--- config.mk ---
export PLATFORM = asap7
export DESIGN_NAME = dec4to16
export DESIGN_NICKNAME = d
export VERILOG_FILES = /design/src/rtl/dec4to16.sv
export SDC_FILE = /design/constraint.sdc
export NUM_CORES = 1
export LEC_CHECK = 0
export BUFFER_PORTS_ARGS = -buffer_cell BUFx4_ASAP7_75t_R
export CAP_MARGIN = 20
export CORE_UTILIZATION = 42
export CORNER = BC
export DETAILED_ROUTE_END_ITERATION = 8
export PLACE_DENSITY = 0.73
export SLEW_MARGIN = 25
export SYNTH_ARGS = -nofsm -noshare
export SYNTH_HDL_FRONTEND = slang
export SYNTH_SLANG_ARGS = --single-unit
--- constraint.sdc ---
# times in ps, capacitances in fF
create_clock -name clk -period 80 [get_ports clk]
set_input_delay 12 -clock clk [delete_from_list [all_inputs] [get_ports clk]]
set_output_delay 12 -clock clk [all_outputs]
set_load 10 [all_outputs]
--- src/rtl/dec4to16.sv ---
// dec4to16 - registered 4-to-16 one-hot decoder with enable.
//
// The 4-bit select is decoded into a 16-bit one-hot word. The result is
// registered, so downstream strobes and chip selects never see
// decode glitches.
//
// Parameters:
//   ACTIVE_LOW - 0: the selected line is 1 and the others are 0.
//                1: the selected line is 0 and the others are 1.
// Ports:
//   clk   - clock; all state changes on the rising edge
//   rst   - synchronous active-high reset; takes priority over en
//   a     - select index, 0..15 (all codes are legal)
//   en    - decode enable; when low, s is forced to the idle value
//   s     - registered decoded word; s[k] corresponds to index k
//   valid - registered copy of en; high when s holds a decoded word
module dec4to16 #(
  parameter bit ACTIVE_LOW = 1'b0
) (
  input  logic        clk,
  input  logic        rst,
  input  logic [3:0]  a,
  input  logic        en,
  output logic [15:0] s,
  output logic        valid
);

  // Value of s when nothing is selected: during reset or while disabled.
  localparam logic [15:0] IDLE_WORD = ACTIVE_LOW ? 16'hFFFF : 16'h0000;

  logic [3:0]  lo_sel;   // one-hot predecode of a[1:0]
  logic [3:0]  hi_sel;   // one-hot predecode of a[3:2], gated by en
  logic [15:0] hot;      // active-high one-hot word, or zero when disabled
  logic [15:0] s_next;
  logic [15:0] s_reg;
  logic        valid_reg;

  // Two 2-to-4 predecoders. The enable is folded into the high predecoder,
  // so a disabled decode gives all-zero lines without a separate mask stage.
  genvar gi;
  generate
    for (gi = 0; gi < 4; gi++) begin : g_predec
      assign lo_sel[gi] = (a[1:0] == gi[1:0]);
      assign hi_sel[gi] = en && (a[3:2] == gi[1:0]);
    end

    // Line k is active when the high pair selects k/4 and the low pair
    // selects k%4. At most one line can satisfy both.
    for (gi = 0; gi < 16; gi++) begin : g_line
      assign hot[gi] = hi_sel[gi / 4] & lo_sel[gi % 4];
    end
  endgenerate

  // Polarity is applied before the register, so s comes straight from flops.
  assign s_next = ACTIVE_LOW ? ~hot : hot;

  always_ff @(posedge clk) begin
    if (rst) begin
      s_reg     <= IDLE_WORD;
      valid_reg <= 1'b0;
    end else begin
      s_reg     <= s_next;
      valid_reg <= en;
    end
  end

  assign s     = s_reg;
  assign valid = valid_reg;

endmodule

Word level (Yosys, flattened, before mapping)
Cells that the tools add are included.
{"block": "op_classes", "n_eq_ne": 6, "bitwise": 16, "reduce_logical": 6}
{"cell": "$and A1 B1 Y1", "n": 16}
{"cell": "$eq A2 B2 Y1 const B", "n": 4}
{"cell": "$eq A2 B1 Y1 const B", "n": 2}
{"cell": "$logic_and A1 B1 Y1", "n": 4}
{"cell": "$logic_not A2 Y1", "n": 2}
{"block": "word_totals", "reg_bits": 17, "input_bits": 7}

Longest topological paths before layout
Gate-level depths: netlist of run 1.
{"block": "depth", "depth_word": 3, "ltp_mapped": 3, "mapped_depth_nobuf": 3}

Worst setup path after synthesis of run 1
No wires, ideal clock.
{"block": "synth_timing", "path_kind": "input to register", "from": "input a[2]", "to": "register s_reg[11], in the netlist s[11]", "setup_ps": 15.2, "arrival_time_ps": 65.2, "t_required_ps": 64.8, "slack_ps": -0.4, "stages": 3, "n_path_buf": 0, "cell_sequence": "INVx1 > AND4x2 > AND3x2"}
{"block": "synth_between", "elab_chain_cells": 3}
{"element": "from (decl)", "line_no": "22", "text": "input logic [3:0] a,"}
{"element": "$eq A2 B2 Y1", "line_no": "44", "text": "assign hi_sel[gi] = en && (a[3:2] == gi[1:0]);"}
{"element": "$logic_and A1 B1 Y1", "line_no": "44"}
{"element": "$and A1 B1 Y1", "line_no": "50", "text": "assign hot[gi] = hi_sel[gi / 4] & lo_sel[gi % 4];"}
{"element": "to (signal assigned)", "line_no": "62", "text": "s_reg <= s_next;"}
{"element": "to (decl)", "line_no": "35", "text": "logic [15:0] s_reg;"}
No other way between the ends.
A chain may end at the register's enable or synchronous reset.

Final worst setup path of run 1
{"block": "layout_timing", "from": "register s_reg[7], in the netlist s[7]", "to": "output s[7]"}
{"element": "to (decl)", "line_no": "24", "text": "output logic [15:0] s,"}
No word-level cell between the ends.

==> flow_summary.ini, run 1 <==
[floorplanning]
dieArea_um2 = 41.17
start_util_pct = 43.36
io_pins = 24
core-area_um2 = 18.90
rows = 16
die_h_um = 6.416
die_x_um = 6.416

[run]
cap_violations = 0

[place]
dpl_worst_slack_ps = -22.55
gp_congestion = 0.4589
dpl.hpwl_um = 99
dpl-instance-area_um2 = 11.42
io_buffers = 23

[layout]
utilization_pct = 67.82
n_antenna_cell = 0
area_growth_pct = 56.40
nets = 102
drive_above_1_share_pct = 54.26
final_cell_area_um2 = 12.82
fillerInstances = 95
largest_reg_flops = 16

[routing]
routed-wl-m4_um = 9
first_iter_violations = 7
wirelength_um = 126
drcViolationCount = 0
first_pass_iters = 2
viasPerCell = 4.381
drtAntennaViolNets = 0
wl_m2_um = 36
wire_per_inst_um = 1.000
m3_wirelength_um = 67
num_vias = 552

[clock_network]
root_buffer = BUFx2
path_clk_slew_ps = 21
h-tree-depth = 1
cts_sinks = 17
cts_tree = done
cts_made_buffers = 3
cts.path.max_buffers = 2

[sta]
slew_viol_final = 0
max_freq_mhz = 9070
rsz0062_at_grt = true
finalCritPeriodShare_pct = 137.8
final-hold-violation-count = 0
maxSlewHeadroom_pct = 92.16
setup_violations = 17
setup_ws_ps = -30.25
post-route-min-period_ps = 110.2
worst_pin_slew_ps = 25.09

[worst_setup_path]
cp_cell_sequence = INVx1, BUFx6f
start_kind = flop
crit_path_end_kind = primary output
cp.arrival_ps = 98
worst_path_max_delay_cell = DFFHQNx1
required_ps = 68
cpLargestDelayFamily = flip-flops
max_stage_delay_ps = 39
worst-path-buf-inv = 2
crit_fanout = 1
worst-setup-path-type = reg -> out

[synth]
yosysWarnings = 1
syn_nets = 70
yosysUniqueCellTypes = 9
syn_area_um2 = 8.194
postSynthCellCount = 63
ys_ff_latch = 17
ys_seq_area_share_pct = 60.50
avgSynthCellArea_um2 = 0.1301

[global_routing]
grt_pass1_wl_um = 218
grt_pass1_vias = 564
grt_start_max_net_pins = 10
grt.total_usage_pct = 4.380
grt_overflow = 0

[min_path]
hp-class = in -> reg
min_to = s[3]$_SDFF_PP0_
min_from = a[0]
holdPathStages = 3

[power]
total_leakage_power_nw = 9.237
finalPower_mw = 0.5526
ir_drop_v = 0.01349
power_density_nw_per_um2 = 43120

[run_status]
violations = setup timing
outcome = finished with violations
## worst min-delay path, stage by stage
cell	delay, ps
BUFx2	10
BUFx4	20
AND3x1	12
## kinds of logic after synthesis
family	Yosys count	synth area share (%)
buf+inv	21	11.74
flops	17	60.50
simple gates	25	27.76
## stage by stage
| step | cells | setup TNS, ps | hold WS (ps) |
|---|---|---|---|
| 5_1_grt | 126 | -538.9 | 8.154 |
| 4_1_cts | 126 | -481.9 | 8.598 |
| 6_report | 126 | -480.8 | 8.879 |
| 3_5_place_dp | 117 | -301.1 | 33.75 |
| 3_3_place_gp | 117 | -294.1 | 33.58 |
| 2_1_floorplan | 63 | 0 | 12.01 |
## synthesized netlist by cell type (all sizes together)
cell | number | share of area [%]
AND4 | 2 | 2.8
NOR2 | 3 | 3.2
AND2 | 14 | 15
AND3 | 6 | 6.8
BUF | 1 | 0.89
DFFHQN | 17 | 60
INV | 20 | 11
## placed cells by master, fill, tap and decap left out, drive strengths merged
master and count:
AND2 14, AND3 6, AND4 2, BUF 32, DFFHQN 17, INV 20
NOR2 3
## worst max path at each step
stage          cells after the start        startpoint                to  slack [ps]
3_5_place_dp                       4               rst  s[11]$_SDFF_PP0_         -23
6_report                           2   s[7]$_SDFF_PP0_              s[7]         -30
3_3_place_gp                       4               rst  s[11]$_SDFF_PP0_         -22
2_1_floorplan                      3              a[2]  s[11]$_SDFF_PP0_         0.3
5_1_grt                            2  s[11]$_SDFF_PP0_             s[11]         -33
4_1_cts                            2   s[7]$_SDFF_PP0_              s[7]         -30
## layout make-up
type | instances | area [um2] | area share (%)
timing repair buffer | 28 | 3.455 | 26.96
tap | 32 | 0.9331 | 7.281
multi-input combinational | 25 | 2.274 | 17.75
inverter | 20 | 0.9040 | 7.053
sequential | 17 | 4.957 | 38.68
clock buffer | 4 | 0.2916 | 2.275
## report_power, final
group	internal [mW]	leakage, nW	total [mW]	switching (mW)
logic	0.0300	6.27	0.0654	0.0354
registers	0.323	2.80	0.324	0.00111
clock network	0.0668	0.174	0.163	0.0964
total	0.420	9.24	0.553	0.133
## timing repair
| item | 4_1_cts | 5_1_grt |
|---|---|---|
| setup buffers | 0 | 0 |
| endpoints found under the setup margin | 17 | 17 |
| hold buffers | 5 | 0 |
| gates resized for setup | 34 | 0 |
| endpoints found under the hold margin | 5 | 0 |
## routing by layer
metal	part of all wire, %	GRT usage (%)
M2	29	6.375
M3	53	9.105
M4	7.1	1.818
M5	9.5	4.348
M6	0	0
M7	0	0
Power figures use the tool's default switching activity.
==> inputs of run 2 (changes only) <==
CELL_PAD_IN_SITES_DETAIL_PLACEMENT = 1   (was not set)
CELL_PAD_IN_SITES_GLOBAL_PLACEMENT = 2   (was not set)
CORE_ASPECT_RATIO = 1.25   (was not set)
CORE_UTILIZATION = 26   (was 42)
PLACE_DENSITY = not set   (was 0.73)
PLACE_DENSITY_LB_ADDON = 0.1   (was not set)
clock period = 90 ps   (was 80 ps; I/O delays follow)
==> run 2 against run 1 <==
Compared with the run above:
- the run still ends with setup timing unresolved
- worst hold slack worse by 6.7 ps
- largest power group unchanged
- clock power is 11% lower
- largest cell class unchanged
- critical path type unchanged
- first-iteration DRC count is 100% lower
- sequential share of layout area is 1.2 points lower
==> flow_summary.ini, run 2 (synthesis results as in run 1) <==
[run_status]
outcome = finished with violations
violations = setup timing

[routing]
wl_m2_um = 50
viasPerCell = 3.797
routed-wl-m4_um = 13
wirelength_um = 132
wire_per_inst_um = 0.9565
m3_wirelength_um = 60
first_iter_violations = 0
first_pass_iters = 1
num_vias = 524
drcViolationCount = 0
drtAntennaViolNets = 0

[sta]
setup_violations = 17
maxSlewHeadroom_pct = 92.44
setup_ws_ps = -20.03
worst_pin_slew_ps = 24.19
rsz0062_at_grt = true
post-route-min-period_ps = 110.0
slew_viol_final = 0
fin_tns_setup_ps = -328.2
max_freq_mhz = 9088
finalCritPeriodShare_pct = 122.3
final-hold-violation-count = 0

[floorplanning]
dieArea_um2 = 58.11
die_h_um = 8.276
rows = 22
core-area_um2 = 29.51
start_util_pct = 27.77
io_pins = 24
die_x_um = 7.021

[power]
p_sw_mw = 0.1180
sequentialPowerShare_pct = 58.5
swShare_pct = 23.97
ir_drop_v = 0.01274
power.internal_mw = 0.3742
p_comb_share_pct = 12.0
power_density_nw_per_um2 = 37220
power.share.clock_pct = 29.5
total_leakage_power_nw = 9.304

[worst_setup_path]
worst-setup-path-type = reg -> out
cp.arrival_ps = 97
start_kind = flop
endpoint = s[11]
crit_path_end_kind = primary output
worst_path_max_delay_cell = DFFHQNx1
max_stage_delay_ps = 38
worstSetupStartpoint = s[11]$_SDFF_PP0_
cp_cell_sequence = INVx1, BUFx6f
required_ps = 77
crit_fanout = 1

[run]
cap_violations = 0

[place]
dpl-instance-area_um2 = 11.90
dpl.hpwl_um = 110.6
gp_congestion = 0.4767
io_buffers = 23

[min_path]
hp-class = in -> reg

[global_routing]
grt_overflow = 0
grt_pass1_wl_um = 247
grt.total_usage_pct = 3.383
grt_start_max_net_pins = 10
grt_pass1_vias = 619

[layout]
nets = 102
area_growth_pct = 61.39
final_cell_mix = 19 x INVx1, 18 x BUFx6f, 17 x DFFHQNx1
final_cell_area_um2 = 13.22
largest_reg_flops = 16
final_common_cell = INVx1
drive_above_1_share_pct = 54.26
n_antenna_cell = 0

[clock_network]
h-tree-depth = 1
cts_setup_buffers = 0
cts_made_buffers = 3
cts_tree = done
root_buffer = BUFx2
cts.path.max_buffers = 2
path_clk_slew_ps = 21
cts_sinks = 17
[run 2: cell types whose count changed in the layout (fill, tap and decap cells not counted)]
cell	delta
BUFx2	-1
BUFx6f	+1
INVx2	+1
INVx3	-1
[run 2: worst max-delay path: cells and delay by family (launching register included)]
| family | cells | cell delay (ps) |
|---|---|---|
| flip-flops | 1 | 38 |
| buffers and inverters | 2 | 25 |
[run 2: routing by layer]
metal	part of all wire (%)	global-route usage, %
M2	38	6.041
M3	45	6.580
M4	9.8	1.937
M5	6.1	2.115
M6	0	0
M7	0	0
[run 2: final cells by class]
type                    instances  area (um2)
repair buffers                 28       3.528
multi-input cells              25       2.274
flip-flops and latches         17       4.957
well taps                      44       1.283
fillers                       201       16.29
clock buffers                   4      0.2916
inverters                      20      0.8894
[run 2: worst min path at each step]
stage	start	to	cells after the start
after floorplan	a[1]	s[3]$_SDFF_PP0_	1
after global placement	a[1]	s[3]$_SDFF_PP0_	2
after detailed placement	a[1]	s[7]$_SDFF_PP0_	2
after CTS	rst	valid$_SDFF_PP0_	3
after global routing	rst	valid$_SDFF_PP0_	3
final	rst	valid$_SDFF_PP0_	3
[run 2: power by group through the flow]
stage	sequential [mW]	combinational (mW)	clock, mW
after floorplan	0.299	0.0299	0
after global placement	0.299	0.0529	0
after detailed placement	0.299	0.0531	0
after CTS	0.288	0.0598	0.149
after global routing	0.288	0.0615	0.158
final	0.288	0.0592	0.145
[run 2: repair_timing]
item / in CTS / in global routing
endpoints found under the setup margin: 17 / 17
hold endpoints to repair: 5 / 0
resized for setup: 34 / 0
hold buffers: 4 / 0
[run 2: metrics by stage]
stage	power (mW)	std cells	util [%]	hold WS [ps]	setup WS, ps
finish	0.4922	138	44.81	2.154	-20.03
global route	0.5078	138	44.81	0.4337	-25.17
CTS	0.4970	138	44.81	1.860	-21.27
detailed placement	0.3525	130	40.32	34.45	-15.64
global placement	0.3522	130	40.32	34.38	-14.96
floorplan	0.3292	63	-	13.51	8.070
==> inputs of run 3 (changes only) <==
PLACE_DENSITY = 0.83   (was not set)
PLACE_DENSITY_LB_ADDON = not set   (was 0.1)
SKIP_LAST_GASP = 1   (was not set)
==> run 3 against run 2 <==
Compared with the run above:
- the flow still finishes with violations (setup timing)
- first-iteration DRC count is 7 higher
- worst setup slack lost 1.7 ps
- final cell count unchanged
- clock power rose by 44%
- worst hold slack hardly changed
- fmax shrank 1.5%
- non-clock buffer count did not move
- core utilization up 0.54 points
- cell area increased by 1.2%
- largest power group unchanged
==> flow_summary.ini, run 3 (synthesis results as in run 1) <==
[run_status]
outcome = finished with violations
violations = setup timing

[power]
power.internal_mw = 0.4345
p_comb_share_pct = 10.7
power_density_nw_per_um2 = 41580
p_sw_mw = 0.1220
ir_drop_v = 0.01336
sequentialPowerShare_pct = 51.7
power.share.clock_pct = 37.6
total_leakage_power_nw = 9.489
swShare_pct = 21.92

[worst_setup_path]
max_stage_delay_ps = 39
worst_path_max_delay_cell = DFFHQNx1
crit_path_end_kind = primary output
start_kind = flop
cp_cell_sequence = INVx1, BUFx6f
required_ps = 77
worst-setup-path-type = reg -> out
crit_fanout = 1
cp.arrival_ps = 98
worstSetupStartpoint = s[11]$_SDFF_PP0_

[sta]
final-hold-violation-count = 0
fin_tns_setup_ps = -341.8
post-route-min-period_ps = 111.7
maxSlewHeadroom_pct = 92.04
rsz0062_at_grt = true
slew_viol_final = 0
worst_pin_slew_ps = 25.47
setup_violations = 17
finalCritPeriodShare_pct = 124.1
max_freq_mhz = 8950
setup_ws_ps = -21.73

[clock_network]
cts_tree = done
cts_sinks = 17
cts.path.max_buffers = 2
h-tree-depth = 1
root_buffer = BUFx2
cts_made_buffers = 3
path_clk_slew_ps = 23

[routing]
first_pass_iters = 2
num_vias = 513
drtAntennaViolNets = 0
drcViolationCount = 0
viasPerCell = 3.717
first_iter_violations = 7
wire_per_inst_um = 1.022
wirelength_um = 141

[place]
dpl.hpwl_um = 117.2
io_buffers = 23
gp_congestion = 0.4568

[run]
cap_violations = 0

[layout]
final_cell_mix = 19 x INVx1, 18 x BUFx6f, 17 x DFFHQNx1
drive_above_1_share_pct = 54.26
area_growth_pct = 63.34
nets = 102
final_common_cell = INVx1
largest_reg_flops = 16
utilization_pct = 45.36
n_antenna_cell = 0

[floorplanning]
start_util_pct = 27.77
die_h_um = 8.276
rows = 22
dieArea_um2 = 58.11
io_pins = 24
die_x_um = 7.021
core-area_um2 = 29.51

[global_routing]
busiest_layer = M3
grtUsagem2_pct = 6.346
grt_pass1_wl_um = 242
grt_pass1_vias = 562
grtUsagem3_pct = 7.123
grt_overflow = 0
use_m4_pct = 1.076
grt.total_usage_pct = 3.518
grt_start_max_net_pins = 11

[min_path]
hp-class = in -> reg
min_from = rst
holdPathStages = 3
[run 3: final cells by class]
type,count,area [um2]
Fill cell,195,16.13
Sequential cell,17,4.957
Timing Repair Buffer,28,3.528
Multi-Input combinational cell,25,2.274
Tap cell,44,1.283
Inverter,20,0.8894
Clock buffer,4,0.4520
[run 3: critical path, delay by kind of cell, from the launching register on]
| kind | cells | cell delay [ps] |
|---|---|---|
| flops | 1 | 39 |
| buf+inv | 2 | 25 |
[run 3: timing repair]
item	4_1_cts	5_1_grt
setup buffers	0	0
gates resized for setup	34	0
hold buffers	4	0
gates cloned	0	0
endpoints found under the setup margin	17	17
endpoints found under the hold margin	5	0
[run 3: path summary, 6_finish.rpt]
check	slack, ps	end
setup / recovery	-22	s[11]
hold / removal	2	valid$_SDFF_PP0_
[run 3: stage by stage]
| step | setup WS, ps | power, mW | hold slack, ps | instances | instance area (um2) |
|---|---|---|---|---|---|
| floorplan | 8.070 | 0.3292 | 13.51 | 63 | 8.194 |
| global placement | -14.63 | 0.3519 | 34.37 | 130 | 11.90 |
| detailed placement | -15.35 | 0.3525 | 34.43 | 130 | 11.90 |
| CTS | -22.65 | 0.5590 | 1.510 | 138 | 13.38 |
| global route | -26.93 | 0.5695 | 0.5796 | 138 | 13.38 |
| finish | -21.73 | 0.5565 | 2.191 | 138 | 13.38 |
[run 3: power groups by stage]
stage | combinational, mW | sequential, mW | clock (mW)
global placement | 0.0525 | 0.299 | 0
detailed placement | 0.0531 | 0.299 | 0
floorplan | 0.0299 | 0.299 | 0
global route | 0.0614 | 0.288 | 0.220
CTS | 0.0598 | 0.288 | 0.211
finish | 0.0593 | 0.288 | 0.209
[run 3: metal layers]
metal,wire [um],vias to the layer above
M1,-,239
M2,52,237
M3,72,26
M4,7,11
M5,9,0
M6,0,0
M7,0,-
